File: src/rtl/jtag_master.sv
`default_nettype none
// ============================================================================
// Module      : jtag_master
// Description : Command-driven JTAG TAP master. Turns reset / shift-IR /
//               shift-DR / idle commands into TMS walks and LSB-first TDI
//               streams, captures TDO and returns it as a response.
// Revision    : 1.0 - initial release
// ============================================================================
module jtag_master #(
    parameter int IR_LEN  = 4,
    parameter int DR_MAX  = 16,
    parameter int CLK_DIV = 4
) (
    input  logic              CLK,
    input  logic              RST_N,
    input  logic              cmd_valid,
    output logic              cmd_ready,
    input  logic [1:0]        cmd_op,
    input  logic [4:0]        cmd_len,
    input  logic [DR_MAX-1:0] cmd_data,
    output logic              rsp_valid,
    output logic [DR_MAX-1:0] rsp_data,
    output logic              rsp_err,
    output logic              TCK,
    output logic              TMS,
    output logic              TDI,
    input  logic              TDO
);

    localparam int            IW       = (DR_MAX > 1) ? $clog2(DR_MAX) : 1;
    localparam int            DW       = (CLK_DIV > 1) ? $clog2(CLK_DIV) : 1;
    localparam logic [DW-1:0] DIV_LAST = DW'(CLK_DIV - 1);
    localparam logic [4:0]    LEN_MAX  = 5'(DR_MAX);
    localparam logic [7:0]    IRL      = 8'(IR_LEN);

    localparam logic [1:0] OP_RESET = 2'b00;
    localparam logic [1:0] OP_IR    = 2'b01;
    localparam logic [1:0] OP_DR    = 2'b10;

    typedef enum logic [1:0] {
        IDLE   = 2'd0,
        PREFIX = 2'd1,
        RUN    = 2'd2,
        DONE   = 2'd3
    } state_t;

    typedef struct packed {
        logic          tms;
        logic          shift;
        logic [IW-1:0] sidx;
    } tick_t;

    // Number of TCK ticks in one phase (the unsynced prefix is its own phase).
    function automatic logic [7:0] tick_count(input logic in_prefix, input logic [1:0] op,
                                              input logic [4:0] len);
        logic [7:0] n;
        if (in_prefix || op == OP_RESET) n = 8'd6;
        else if (op == OP_IR)            n = IRL + 8'd6;
        else if (op == OP_DR)            n = {3'b000, len} + 8'd5;
        else                             n = {3'b000, len};
        return n;
    endfunction

    // TMS value and shift position of tick j within a phase.
    function automatic tick_t tick_info(input logic in_prefix, input logic [1:0] op,
                                        input logic [4:0] len, input logic [7:0] j);
        tick_t      t;
        logic [7:0] l8;
        logic [7:0] s;
        t  = '0;
        s  = 8'd0;
        l8 = {3'b000, len};
        if (in_prefix || op == OP_RESET) begin
            t.tms = (j < 8'd5);
        end else if (op == OP_IR) begin
            if (j < 8'd2)             t.tms = 1'b1;
            else if (j < 8'd4)        t.tms = 1'b0;
            else if (j < 8'd4 + IRL) begin
                t.shift = 1'b1;
                t.tms   = (j == 8'd3 + IRL);
                s       = j - 8'd4;
            end else                  t.tms = (j == 8'd4 + IRL);
        end else if (op == OP_DR) begin
            if (j == 8'd0)            t.tms = 1'b1;
            else if (j < 8'd3)        t.tms = 1'b0;
            else if (j < 8'd3 + l8) begin
                t.shift = 1'b1;
                t.tms   = (j == 8'd2 + l8);
                s       = j - 8'd3;
            end else                  t.tms = (j == 8'd3 + l8);
        end
        t.sidx = s[IW-1:0];
        return t;
    endfunction

    state_t            state;
    logic [1:0]        op_q;
    logic [4:0]        len_q;
    logic [DR_MAX-1:0] data_q;
    logic [DR_MAX-1:0] cap;
    logic [7:0]        tick;
    logic [DW-1:0]     div;
    logic              starting;
    logic              synced;

    tick_t      cur;
    tick_t      nxt;
    logic       cur_last;
    logic       nxt_prefix;
    logic [7:0] nxt_tick;
    logic       cur_tdi;
    logic       nxt_tdi;
    logic       len_bad;

    always_comb begin
        cur_last   = (tick == tick_count(state == PREFIX, op_q, len_q) - 8'd1);
        nxt_prefix = (state == PREFIX) && !cur_last;
        nxt_tick   = cur_last ? 8'd0 : tick + 8'd1;
        cur        = tick_info(state == PREFIX, op_q, len_q, tick);
        nxt        = tick_info(nxt_prefix, op_q, len_q, nxt_tick);
        cur_tdi    = cur.shift & data_q[cur.sidx];
        nxt_tdi    = nxt.shift & data_q[nxt.sidx];
        len_bad    = cmd_op[1] && ((cmd_len == 5'd0) || (cmd_len > LEN_MAX));
    end

    always_ff @(posedge CLK or negedge RST_N) begin
        if (!RST_N) begin
            state     <= IDLE;
            op_q      <= 2'b00;
            len_q     <= 5'd0;
            data_q    <= '0;
            cap       <= '0;
            tick      <= 8'd0;
            div       <= '0;
            starting  <= 1'b0;
            synced    <= 1'b0;
            cmd_ready <= 1'b1;
            rsp_valid <= 1'b0;
            rsp_data  <= '0;
            rsp_err   <= 1'b0;
            TCK       <= 1'b0;
            TMS       <= 1'b1;
            TDI       <= 1'b0;
        end else begin
            rsp_valid <= 1'b0;
            case (state)
                IDLE, DONE: begin
                    state <= IDLE;
                    if (cmd_valid && cmd_ready) begin
                        op_q   <= cmd_op;
                        len_q  <= cmd_len;
                        data_q <= cmd_data;
                        cap    <= '0;
                        tick   <= 8'd0;
                        div    <= '0;
                        if (len_bad) begin
                            // Rejected without touching the TAP; ready never drops.
                            rsp_valid <= 1'b1;
                            rsp_err   <= 1'b1;
                            rsp_data  <= '0;
                            state     <= DONE;
                        end else begin
                            cmd_ready <= 1'b0;
                            starting  <= 1'b1;
                            state     <= (!synced && cmd_op != OP_RESET) ? PREFIX : RUN;
                        end
                    end
                end
                default: begin
                    if (starting) begin
                        starting <= 1'b0;
                        TMS      <= cur.tms;
                        TDI      <= cur_tdi;
                    end else if (div != DIV_LAST) begin
                        div <= div + 1'b1;
                    end else begin
                        div <= '0;
                        if (!TCK) begin
                            TCK <= 1'b1;
                            if (cur.shift) cap[cur.sidx] <= TDO;
                        end else begin
                            TCK <= 1'b0;
                            if (!cur_last || state == PREFIX) begin
                                tick <= nxt_tick;
                                TMS  <= nxt.tms;
                                TDI  <= nxt_tdi;
                                if (cur_last) begin
                                    state  <= RUN;
                                    synced <= 1'b1;
                                end
                            end else begin
                                if (op_q == OP_RESET) synced <= 1'b1;
                                rsp_valid <= 1'b1;
                                rsp_err   <= 1'b0;
                                rsp_data  <= cap;
                                cmd_ready <= 1'b1;
                                state     <= DONE;
                            end
                        end
                    end
                end
            endcase
        end
    end

endmodule
`default_nettype wire

File: config.mk
export PLATFORM = asap7
export DESIGN_NAME = jtag_master
export DESIGN_NICKNAME = d
export VERILOG_FILES = /design/src/rtl/jtag_master.sv
export SDC_FILE = /design/constraint.sdc
export NUM_CORES = 1
export LEC_CHECK = 0
export ABC_AREA = 1
export BUFFER_PORTS_ARGS = -buffer_cell BUFx2_ASAP7_75t_R
export CAP_MARGIN = 25
export CORE_MARGIN = 3
export CORE_UTILIZATION = 42
export CORNER = BC
export DETAILED_ROUTE_END_ITERATION = 6
export PLACE_DENSITY_LB_ADDON = 0.12
export SKIP_CTS_REPAIR_TIMING = 1
export SKIP_LAST_GASP = 1
export SYNTH_ARGS = -nofsm -noshare
export SYNTH_HDL_FRONTEND = slang
export SYNTH_SLANG_ARGS = --single-unit
File: constraint.sdc
# times in ps, capacitances in fF
create_clock -name CLK -period 540 [get_ports CLK]
set_input_delay 54 -clock CLK [delete_from_list [all_inputs] [get_ports CLK]]
set_output_delay 54 -clock CLK [all_outputs]
set_load 5 [all_outputs]
==> flow_summary.json, run 1 <==
{
  "yosys-top-cells-area": "DFFASRHQNx1 (32%), NAND2x1 (7.6%), AO21x1 (6.6%), NOR2x1 (5.9%), INVx1 (5.6%)",
  "ff2ff_setup_slack_ps": 36,
  "p_switching_mw": 0.801,
  "clk_pin_slew_ps": 19,
  "layout_common_cells": "INVx1 (112), NAND2x1 (77), DFFASRHQNx1 (75), TIEHIx1 (75), AO21x1 (67)",
  "fp.dieArea_sq_um": 420,
  "whs_ps": 23.7,
  "rr_worst_depth": 21,
  "ys_seq_area_share_pct": 32.2,
  "p_leak_nw": 53.1,
  "end_kind": "flip-flop",
  "hold_depth": 3,
  "holdPathEnd": "data_q[8]",
  "combPwrFrac_pct": 70.0,
  "worstSetupPathType": "reg -> reg",
  "drt_pass1_iterations": 4,
  "p_sw_share_pct": 52.6,
  "area_delta_synth_final_pct": 10.9,
  "cts_tree": "done",
  "crit_arrival_ps": 540,
  "ys_types": 36,
  "via_count": 6494,
  "finalSetupViolCount": 0,
  "cts_sinks": 75,
  "p_per_area_nw_per_um2": 15600,
  "overflow": 0,
  "yosys_warnings": 1,
  "dpl_cell_area_sq_um": 95.9,
  "cts_root_buffer": "BUFx4",
  "grt_pass1_vias": 6091,
  "nNetsFinal": 850,
  "drc": 0,
  "p_int_mw": 0.722,
  "layout_min_cycle_time_ps": 504,
  "slew_violations": 0,
  "cts_buffers": 9,
  "syn-instance-count": 716,
  "max_freq_mhz": 1980,
  "layout.cells.non_filler": 932,
  "core_area_sq_um": 202,
  "finClkSkew_ps": 3.81,
  "drive_above_1_share_pct": 20.8,
  "start_util_pct": 43.6,
  "io-pin-count": 49,
  "grt_max_degree": 42,
  "irDropWorstVdd_uv": 3020,
  "fillers": 1131,
  "grt_usage_pct": 5.98,
  "dp_slack_ps": 45.3,
  "hp-start": "cmd_data[8]",
  "r2r-start": "len_q[0]",
  "dpl.cell_count": 916,
  "synthesis.area_sq_um": 88.3,
  "synth.largest_area_cell": "DFFASRHQNx1",
  "hold_viol": 0,
  "diodes": 0,
  "wl_um": 2080,
  "num_rows": 52,
  "die_h_um": 20.5,
  "ant_nets": 0,
  "hpwl_um": 1660,
  "seqCellArea_sq_um": 28.4,
  "rr_endpoint": "TDI",
  "hold_path_class": "in -> reg",
  "period_share_pct": 93.4,
  "post-route-util_pct": 48.4,
  "p_clk_share_pct": 9.9,
  "yosysTopAreaCellShare_pct": 32.2,
  "worst_ep_required_time_ps": 576,
  "status": "completed",
  "postLayoutCellArea_sq_um": 97.9,
  "rsz0062_at_grt": "no",
  "detail_route.wl_per_cell_um": 2.24,
  "worst_slew_pin_slew_ps": 156,
  "cp_max_fo": 14,
  "viasPerCell": 6.97,
  "setup_ws_ps": 35.7,
  "layout_commonest_cell": "INVx1",
  "gp_congestion": 0.584,
  "fin_setup_tns_ps": 0,
  "port_buffers": 48,
  "drv_cap": 0,
  "power.total_mw": 1.52,
  "synth_seq_cells": 75,
  "start_kind": "flip-flop",
  "relSlewSlack_pct": 51.2,
  "drt-initial-drc-count": 116,
  "multi_input_area_sq_um": 52.0,
  "h-tree-depth": 3,
  "syn_avg_cell_area_sq_um": 0.123,
  "clock_latency_ps": 50,
  "grt_pass1_wl_um": 3210,
  "clk_path_buf_depth": 2,
  "pwr-share-seq_pct": 20.1,
  "die_x_um": 20.5
}
==> kinds of logic (layout without fill, tap and decap cells) <==
kind of cell | count (synthesis) | count (layout) | share of synthesized area [%]
simple gates | 273 | 273 | 30.0
buf+inv | 148 | 186 | 8.84
flops | 75 | 75 | 32.2
other cells | 1 | 75 | 0.0496
compound gates | 187 | 187 | 23.0
xor+xnor | 32 | 32 | 5.83
==> worst max path at each step <==
stage,start,end,slack [ps],depth (start not counted)
2_1_floorplan,op_q[1],TDI,95,23
3_3_place_gp,len_q[0],TDI,53,21
3_5_place_dp,len_q[0],TDI,45,21
4_1_cts,len_q[0],TDI,41,21
5_1_grt,op_q[1],TDI,16,23
6_report,len_q[0],TDI,36,21
==> sequential cells by signal, indices dropped and copies added (netlist names), 2 cells and up <==
register / cells
state: 2
rsp_data: 16
div: 2
op_q: 2
data_q: 16
tick: 8
len_q: 5
cap: 16
==> critical path, cell delays in order (launching register included) <==
cell and delay, ps:
DFFASRHQNx1 71, XOR2x2 44, NAND2x2 17, NAND3x2 21
NOR3x1 25, XOR2x2 31, XOR2x2 27, NOR2x2 14
NAND2x2 32, NAND2x2 22, AND3x4 26, NAND2x2 13
NOR2x2 15, NOR2x1 11, NAND2x1 8, AOI21x1 34
OAI21x1 17, OAI21x1 13, NOR2x1 10, NOR2x1 11
OAI21x1 8, AOI21x1 9
==> power groups by stage <==
stage	sequential, mW	clock [mW]	combinational [mW]
2_1_floorplan	0.279	0	0.991
5_1_grt	0.310	0.158	1.11
3_5_place_dp	0.311	0	1.06
3_3_place_gp	0.311	0	1.05
6_report	0.306	0.150	1.07
4_1_cts	0.306	0.152	1.06
==> Yosys cell counts, drive strengths merged <==
cell type / n
TIEHI: 1
OA211: 3
AND2: 28
OAI22: 4
AOI21: 30
NAND2: 86
OR3: 2
AND3: 54
XNOR2: 3
AOI22: 8
NOR3: 1
AO32: 14
NAND3: 11
OR2: 2
AO21: 67
OAI21: 32
AOI211: 1
AND4: 8
XOR2: 29
AND5: 5
INV: 118
NOR2: 71
OA21: 12
DFFASRHQN: 75
OR4: 5
AO22: 16
BUF: 30
==> layer usage <==
layer | up-vias | track usage, % | routed length, um
M1 | 2494 | - | -
M2 | 3637 | 13.4 | 823
M3 | 312 | 12.5 | 1030
M4 | 51 | 0.877 | 129
M5 | 0 | 2.10 | 98
M6 | 0 | 0 | 0
M7 | - | 0 | 0
==> layout make-up <==
class	count	share of cell area, %
Clock buffer	11	1.25
Clock inverter	5	0.760
Inverter	118	5.41
Multi-Input combinational cell	492	53.1
Sequential cell	75	29.0
Tap cell	104	3.10
Tie cell	75	3.35
Timing Repair Buffer	52	3.99
(Power assumes the default switching activity.)
==> run 2: changes to the inputs <==
- PLACE_DENSITY_LB_ADDON: 0.12 -> unset
- SKIP_LAST_GASP: 1 -> unset
==> run 2 against run 1 <==
Effect of this change:
- sequential power barely moved
- fmax rose by 0.20%
- clock-buffer cell count did not move
- utilization barely moved
- combinational power barely moved
- worst hold slack improved by 0.58 ps
- via count rose by 1.1%
- first-iteration DRC count fell by 12%
- critical path depth rose by 2
- register-to-register slack barely moved
- worst setup slack improved by 1.0 ps
- clock power barely moved
- largest power group unchanged
- highest routed layer unchanged
==> flow_summary.json, run 2 (synthesis results as in run 1) <==
{
  "hpwl_um": 1650,
  "grt_usage_pct": 5.89,
  "h-tree-depth": 3,
  "rr_endpoint": "TDI",
  "overflow": 0,
  "end_kind": "flip-flop",
  "cts_sinks": 75,
  "worst_ep_required_time_ps": 574,
  "start_kind": "flip-flop",
  "grt_pass1_vias": 6169,
  "drc": 0,
  "diodes": 0,
  "cts_root_buffer": "BUFx4",
  "die_h_um": 20.5,
  "layout_common_cells": "INVx1 (112), NAND2x1 (77), DFFASRHQNx1 (75), TIEHIx1 (75), AO21x1 (67)",
  "finalSetupViolCount": 0,
  "io-pin-count": 49,
  "max_freq_mhz": 1990,
  "reg.largest.list": "cap (16), data_q (16), rsp_data (16)",
  "grt_max_degree": 44,
  "fin_setup_tns_ps": 0,
  "clock_latency_ps": 51,
  "drv_cap": 0,
  "rsz0062_at_grt": "no",
  "crit_arrival_ps": 538,
  "core_area_sq_um": 202,
  "cp_num_buf_inv": 1,
  "viasPerCell": 7.04,
  "worst_path_max_delay_cell": "DFFASRHQNx1",
  "clk_pin_slew_ps": 20,
  "fillers": 1092,
  "grt_pass1_wl_um": 3180,
  "area_delta_synth_final_pct": 10.9,
  "post-route-util_pct": 48.3,
  "slew_violations": 0,
  "nNetsFinal": 850,
  "start_util_pct": 43.6,
  "ff2ff_setup_slack_ps": 37,
  "drive_above_1_share_pct": 20.8,
  "port_buffers": 48,
  "status": "completed",
  "period_share_pct": 93.2,
  "crit_family": "simple AND/OR/NAND/NOR gates",
  "gp_congestion": 0.581,
  "hold_path_class": "in -> reg",
  "cp-startpoint": "op_q[1]",
  "hold_viol": 0,
  "via_count": 6564,
  "clk_path_buf_depth": 2,
  "cpPeakStageDelay_ps": 66,
  "drt-initial-drc-count": 102,
  "p_per_area_nw_per_um2": 15500,
  "p_leak_nw": 53.0,
  "layout_min_cycle_time_ps": 503,
  "wl_um": 2060,
  "die_x_um": 20.5,
  "worst_slew_pin_slew_ps": 157,
  "hold_depth": 3,
  "irDropWorstVdd_uv": 2910,
  "cts_buffers": 9,
  "cp_max_fo": 14,
  "detail_route.wl_per_cell_um": 2.21,
  "fp.dieArea_sq_um": 420,
  "relSlewSlack_pct": 51.0,
  "drt_pass1_iterations": 4,
  "ant_nets": 0,
  "num_rows": 52,
  "hp-start": "cmd_data[5]",
  "holdPathEnd": "data_q[5]",
  "finClkSkew_ps": 5.36,
  "worstSetupPathType": "reg -> reg",
  "rr_worst_depth": 23,
  "cts_tree": "done",
  "path_cells": "INVx3 -> NOR2x2 -> NOR2x1 -> OAI21x1 -> NAND2x1 -> NOR3x1 -> XOR2x2 -> XOR2x2 -> NOR2x2 -> NAND2x2 -> NAND2x2 -> AND3x4 -> NAND2x2 -> NOR2x2 -> NOR2x1 -> NAND2x1 -> AOI21x1 -> OAI21x1 -> OAI21x1 -> NOR2x1 -> NOR2x1 -> OAI21x1 -> AOI21x1",
  "r2r-start": "op_q[1]",
  "layout_commonest_cell": "INVx1"
}
run 2: changes by cell type in the layout (fill, tap and decap cells not counted):
cell    before  now
BUFx3        3    4
BUFx6f       1    0
run 2: metal layers:
layer | wire, um | global-route usage (%) | share of wire [%]
M3 | 1080 | 12.9 | 52
M5 | 85 | 1.95 | 4.1
M2 | 763 | 12.6 | 37
M7 | 0 | 0 | 0
M6 | 0 | 0 | 0
M4 | 135 | 0.803 | 6.6
run 2: final cells by class:
type                            count  area, sq um  area share [%]
Multi-Input combinational cell    492         52.0            53.1
Tap cell                          104         3.03            3.10
Clock buffer                       11         1.22            1.25
Timing Repair Buffer               52         3.85            3.93
Tie cell                           75         3.28            3.35
Inverter                          118         5.29            5.41
Sequential cell                    75         28.4            29.1
Clock inverter                      5        0.744           0.760
run 2: how the worst max path moves through the flow:
stage | to | slack [ps] | cells after the start
3_5_place_dp | TDI | 47 | 23
6_report | TDI | 37 | 23
5_1_grt | TDI | 22 | 23
3_3_place_gp | TDI | 55 | 21
2_1_floorplan | TDI | 95 | 23
4_1_cts | TDI | 43 | 23
run 2: tightest hold or removal path, stage by stage:
cell    delay (ps)
BUFx2           10
AND3x1          10
AO21x1          12
run 2: through the flow:
step           std cells  setup WS (ps)  instance area (sq um)  hold slack [ps]  total power, mW
6_report             932           36.7                   97.8             24.3             1.52
5_1_grt              932           21.9                   97.8             21.8             1.57
4_1_cts              932           43.1                   97.8             23.2             1.52
2_1_floorplan        790           95.3                   91.5             28.2             1.27
3_5_place_dp         916           47.4                   95.9             39.2             1.37
3_3_place_gp         916           55.2                   95.9             39.0             1.36
run 2: power breakdown:
part / switching (mW) / internal (mW) / leakage (nW)
Clock: 0.0862 / 0.0626 / 1.38
Combinational: 0.646 / 0.416 / 43.6
Sequential: 0.0643 / 0.242 / 8.04
Total: 0.797 / 0.721 / 53.0
==> run 3: changes to the inputs <==
- ABC_AREA: 1 -> unset
==> run 3 against run 2 <==
Effect of this change:
- global-route usage increased by 0.12 points
- synthesized cell count decreased by 5.7%
- die area decreased by 1.7%
- combinational power decreased by 15%
- sequential power increased by 45%
- utilization decreased by 0.43 points
- area after synthesis decreased by 2.4%
- via count increased by 1.4%
- worst hold slack got worse by 9.6 ps
- largest power group unchanged
- highest routed layer unchanged
==> flow_summary.json, run 3 <==
{
  "rr_endpoint": "TDI",
  "area_delta_synth_final_pct": 11.3,
  "drive_above_1_share_pct": 24.1,
  "grt_pass1_vias": 6009,
  "port_buffers": 48,
  "crit_arrival_ps": 530,
  "hold_viol": 0,
  "period_share_pct": 91.6,
  "cts_tree": "done",
  "diodes": 0,
  "start_kind": "flip-flop",
  "syn-instance-count": 675,
  "synth_most_common_cell": "AO21x1",
  "dpl_cell_area_sq_um": 93.6,
  "path_cells": "INVx1 -> AND4x1 -> XNOR2x2 -> OR5x1 -> XNOR2x1 -> OR5x1 -> OR2x2 -> NAND2x1 -> AND4x1 -> AO31x2 -> NAND2x1 -> AO221x1 -> NAND3x1 -> AO22x1 -> AO32x1",
  "clock_latency_ps": 50,
  "rr_worst_depth": 15,
  "async_flop_share_pct": 100,
  "layout_commonest_cell": "AO21x1",
  "rsz0062_at_grt": "no",
  "core_area_sq_um": 200,
  "cts_root_buffer": "BUFx4",
  "syn_avg_cell_area_sq_um": 0.128,
  "gp_congestion": 0.586,
  "relSlewSlack_pct": 32.4,
  "clk_pin_slew_ps": 21,
  "cp-startpoint": "op_q[1]",
  "ff2ff_setup_slack_ps": 46,
  "synthFlopType": "DFFASRHQNx1",
  "cts_sinks": 75,
  "drt-initial-drc-count": 187,
  "nNetsFinal": 805,
  "die_h_um": 20.3,
  "routedLengthm2_um": 820,
  "p_leak_nw": 50.3,
  "start_util_pct": 43.0,
  "drt_pass1_iterations": 4,
  "ys_seq_area_share_pct": 33.0,
  "synth_common_cells": "AO21x1 (109), DFFASRHQNx1 (75), INVx1 (57)",
  "yosys-top-cells-area": "DFFASRHQNx1 (33%), AO21x1 (11%), XNOR2x2 (4.8%), NOR2x1 (4.7%), NAND2x1 (4.2%)",
  "grt_usage_pct": 6.01,
  "wl_um": 2090,
  "cts_buffers": 9,
  "hpwl_um": 1630,
  "yosysTopAreaCellShare_pct": 33.0,
  "cp_max_fo": 15,
  "overflow": 0,
  "num_rows": 52,
  "irDropWorstVdd_uv": 3060,
  "via_count": 6657,
  "fin_setup_tns_ps": 0,
  "reg.largest.list": "cap (16), data_q (16), rsp_data (16)",
  "hold_path_class": "in -> reg",
  "drv_cap": 0,
  "end_kind": "flip-flop",
  "max_freq_mhz": 2020,
  "die_x_um": 20.3,
  "cpPeakStageDelay_ps": 69,
  "layout_min_cycle_time_ps": 494,
  "grt_max_degree": 59,
  "synth_seq_cells": 75,
  "ant_nets": 0,
  "yosys_warnings": 1,
  "synth.largest_area_cell": "DFFASRHQNx1",
  "whs_ps": 14.7,
  "worst_slew_pin_slew_ps": 216,
  "layout.cells.non_filler": 887,
  "wl_m4_um": 212,
  "r2r-start": "op_q[1]",
  "p_per_area_nw_per_um2": 15500,
  "grt_pass1_wl_um": 3210,
  "synthesis.area_sq_um": 86.1,
  "finalSetupViolCount": 0,
  "clk_path_buf_depth": 2,
  "finClkSkew_ps": 4.11,
  "slew_violations": 0,
  "layout_common_cells": "AO21x1 (109), DFFASRHQNx1 (75), TIEHIx1 (75)",
  "dpl.cell_count": 871,
  "ys_types": 42,
  "drc": 0,
  "worst_ep_required_time_ps": 576,
  "h-tree-depth": 3,
  "io-pin-count": 49,
  "worstSetupPathType": "reg -> reg",
  "wl_m3_um": 990,
  "worst_path_max_delay_cell": "DFFASRHQNx1",
  "detail_route.wl_per_cell_um": 2.36,
  "status": "completed",
  "fp.dieArea_sq_um": 413,
  "viasPerCell": 7.51,
  "crit_end": "TDI",
  "postLayoutCellArea_sq_um": 95.9
}
-- run 3: changes by cell type after synthesis, sizes merged, moves of 27 or more --
cell,before,now
AND3,54,27
AO21,67,110
INV,118,58
NAND2,86,41
OR3,2,34
-- run 3: critical path, delay by kind of cell, from the launching register on --
kind	cells	cell delay, ps
flip-flops	1	69
XOR/XNOR	2	48
AO/OA/AOI/OAI	4	91
AND/OR/NAND/NOR	8	242
buffers and inverters	1	25
-- run 3: how the worst min path moves through the flow --
| stage | endpoint | from | slack, ps | cells past startpoint |
|---|---|---|---|---|
| final | data_q[10] | cmd_data[10] | 15 | 2 |
| after CTS | data_q[10] | cmd_data[10] | 13 | 2 |
| after global placement | synced | synced | 37 | 1 |
| after floorplan | TMS | RST_N | 28 | 0 |
| after global routing | data_q[10] | cmd_data[10] | 12 | 2 |
| after detailed placement | synced | synced | 37 | 1 |
-- run 3: power breakdown --
part	internal, mW	switching (mW)
clock	0.0505	0.0907
sequential	0.327	0.117
combinational	0.418	0.480
total	0.796	0.688
-- run 3: cell families (layout without fill, tap and decap cells) --
| family | after synthesis | in the layout | synth area share [%] |
|---|---|---|---|
| xor+xnor | 31 | 31 | 5.79 |
| compound gates | 236 | 236 | 29.4 |
| other cells | 1 | 75 | 0.0508 |
| flops | 75 | 75 | 33.0 |
| buf+inv | 100 | 134 | 6.81 |
| fa+ha+maj | 3 | 3 | 0.457 |
| simple gates | 229 | 229 | 24.5 |
-- run 3: cell type report --
cell class,count,area (sq um)
multi-input combinational,499,51.8
inverter,58,2.55
tap,104,3.03
sequential,75,28.4
clock buffer,9,0.919
fill,1067,104
tie,75,3.28
clock inverter,7,1.33
timing repair buffer,60,4.55
-- run 3: metal layers --
metal | vias up | global-route usage (%) | part of all wire (%)
M1 | 2515 | - | -
M2 | 3682 | 13.6 | 39
M3 | 408 | 11.8 | 47
M4 | 52 | 2.20 | 10
M5 | 0 | 1.61 | 3.4
M6 | 0 | 0 | 0
M7 | - | 0 | 0
-- run 3: through the flow --
stage	worst slack, ps	util [%]	power [mW]
after floorplan	104	-	1.23
after global placement	66.0	46.8	1.34
after detailed placement	57.1	46.8	1.34
after CTS	51.9	47.9	1.48
after global routing	32.4	47.9	1.54
final	45.5	47.9	1.48
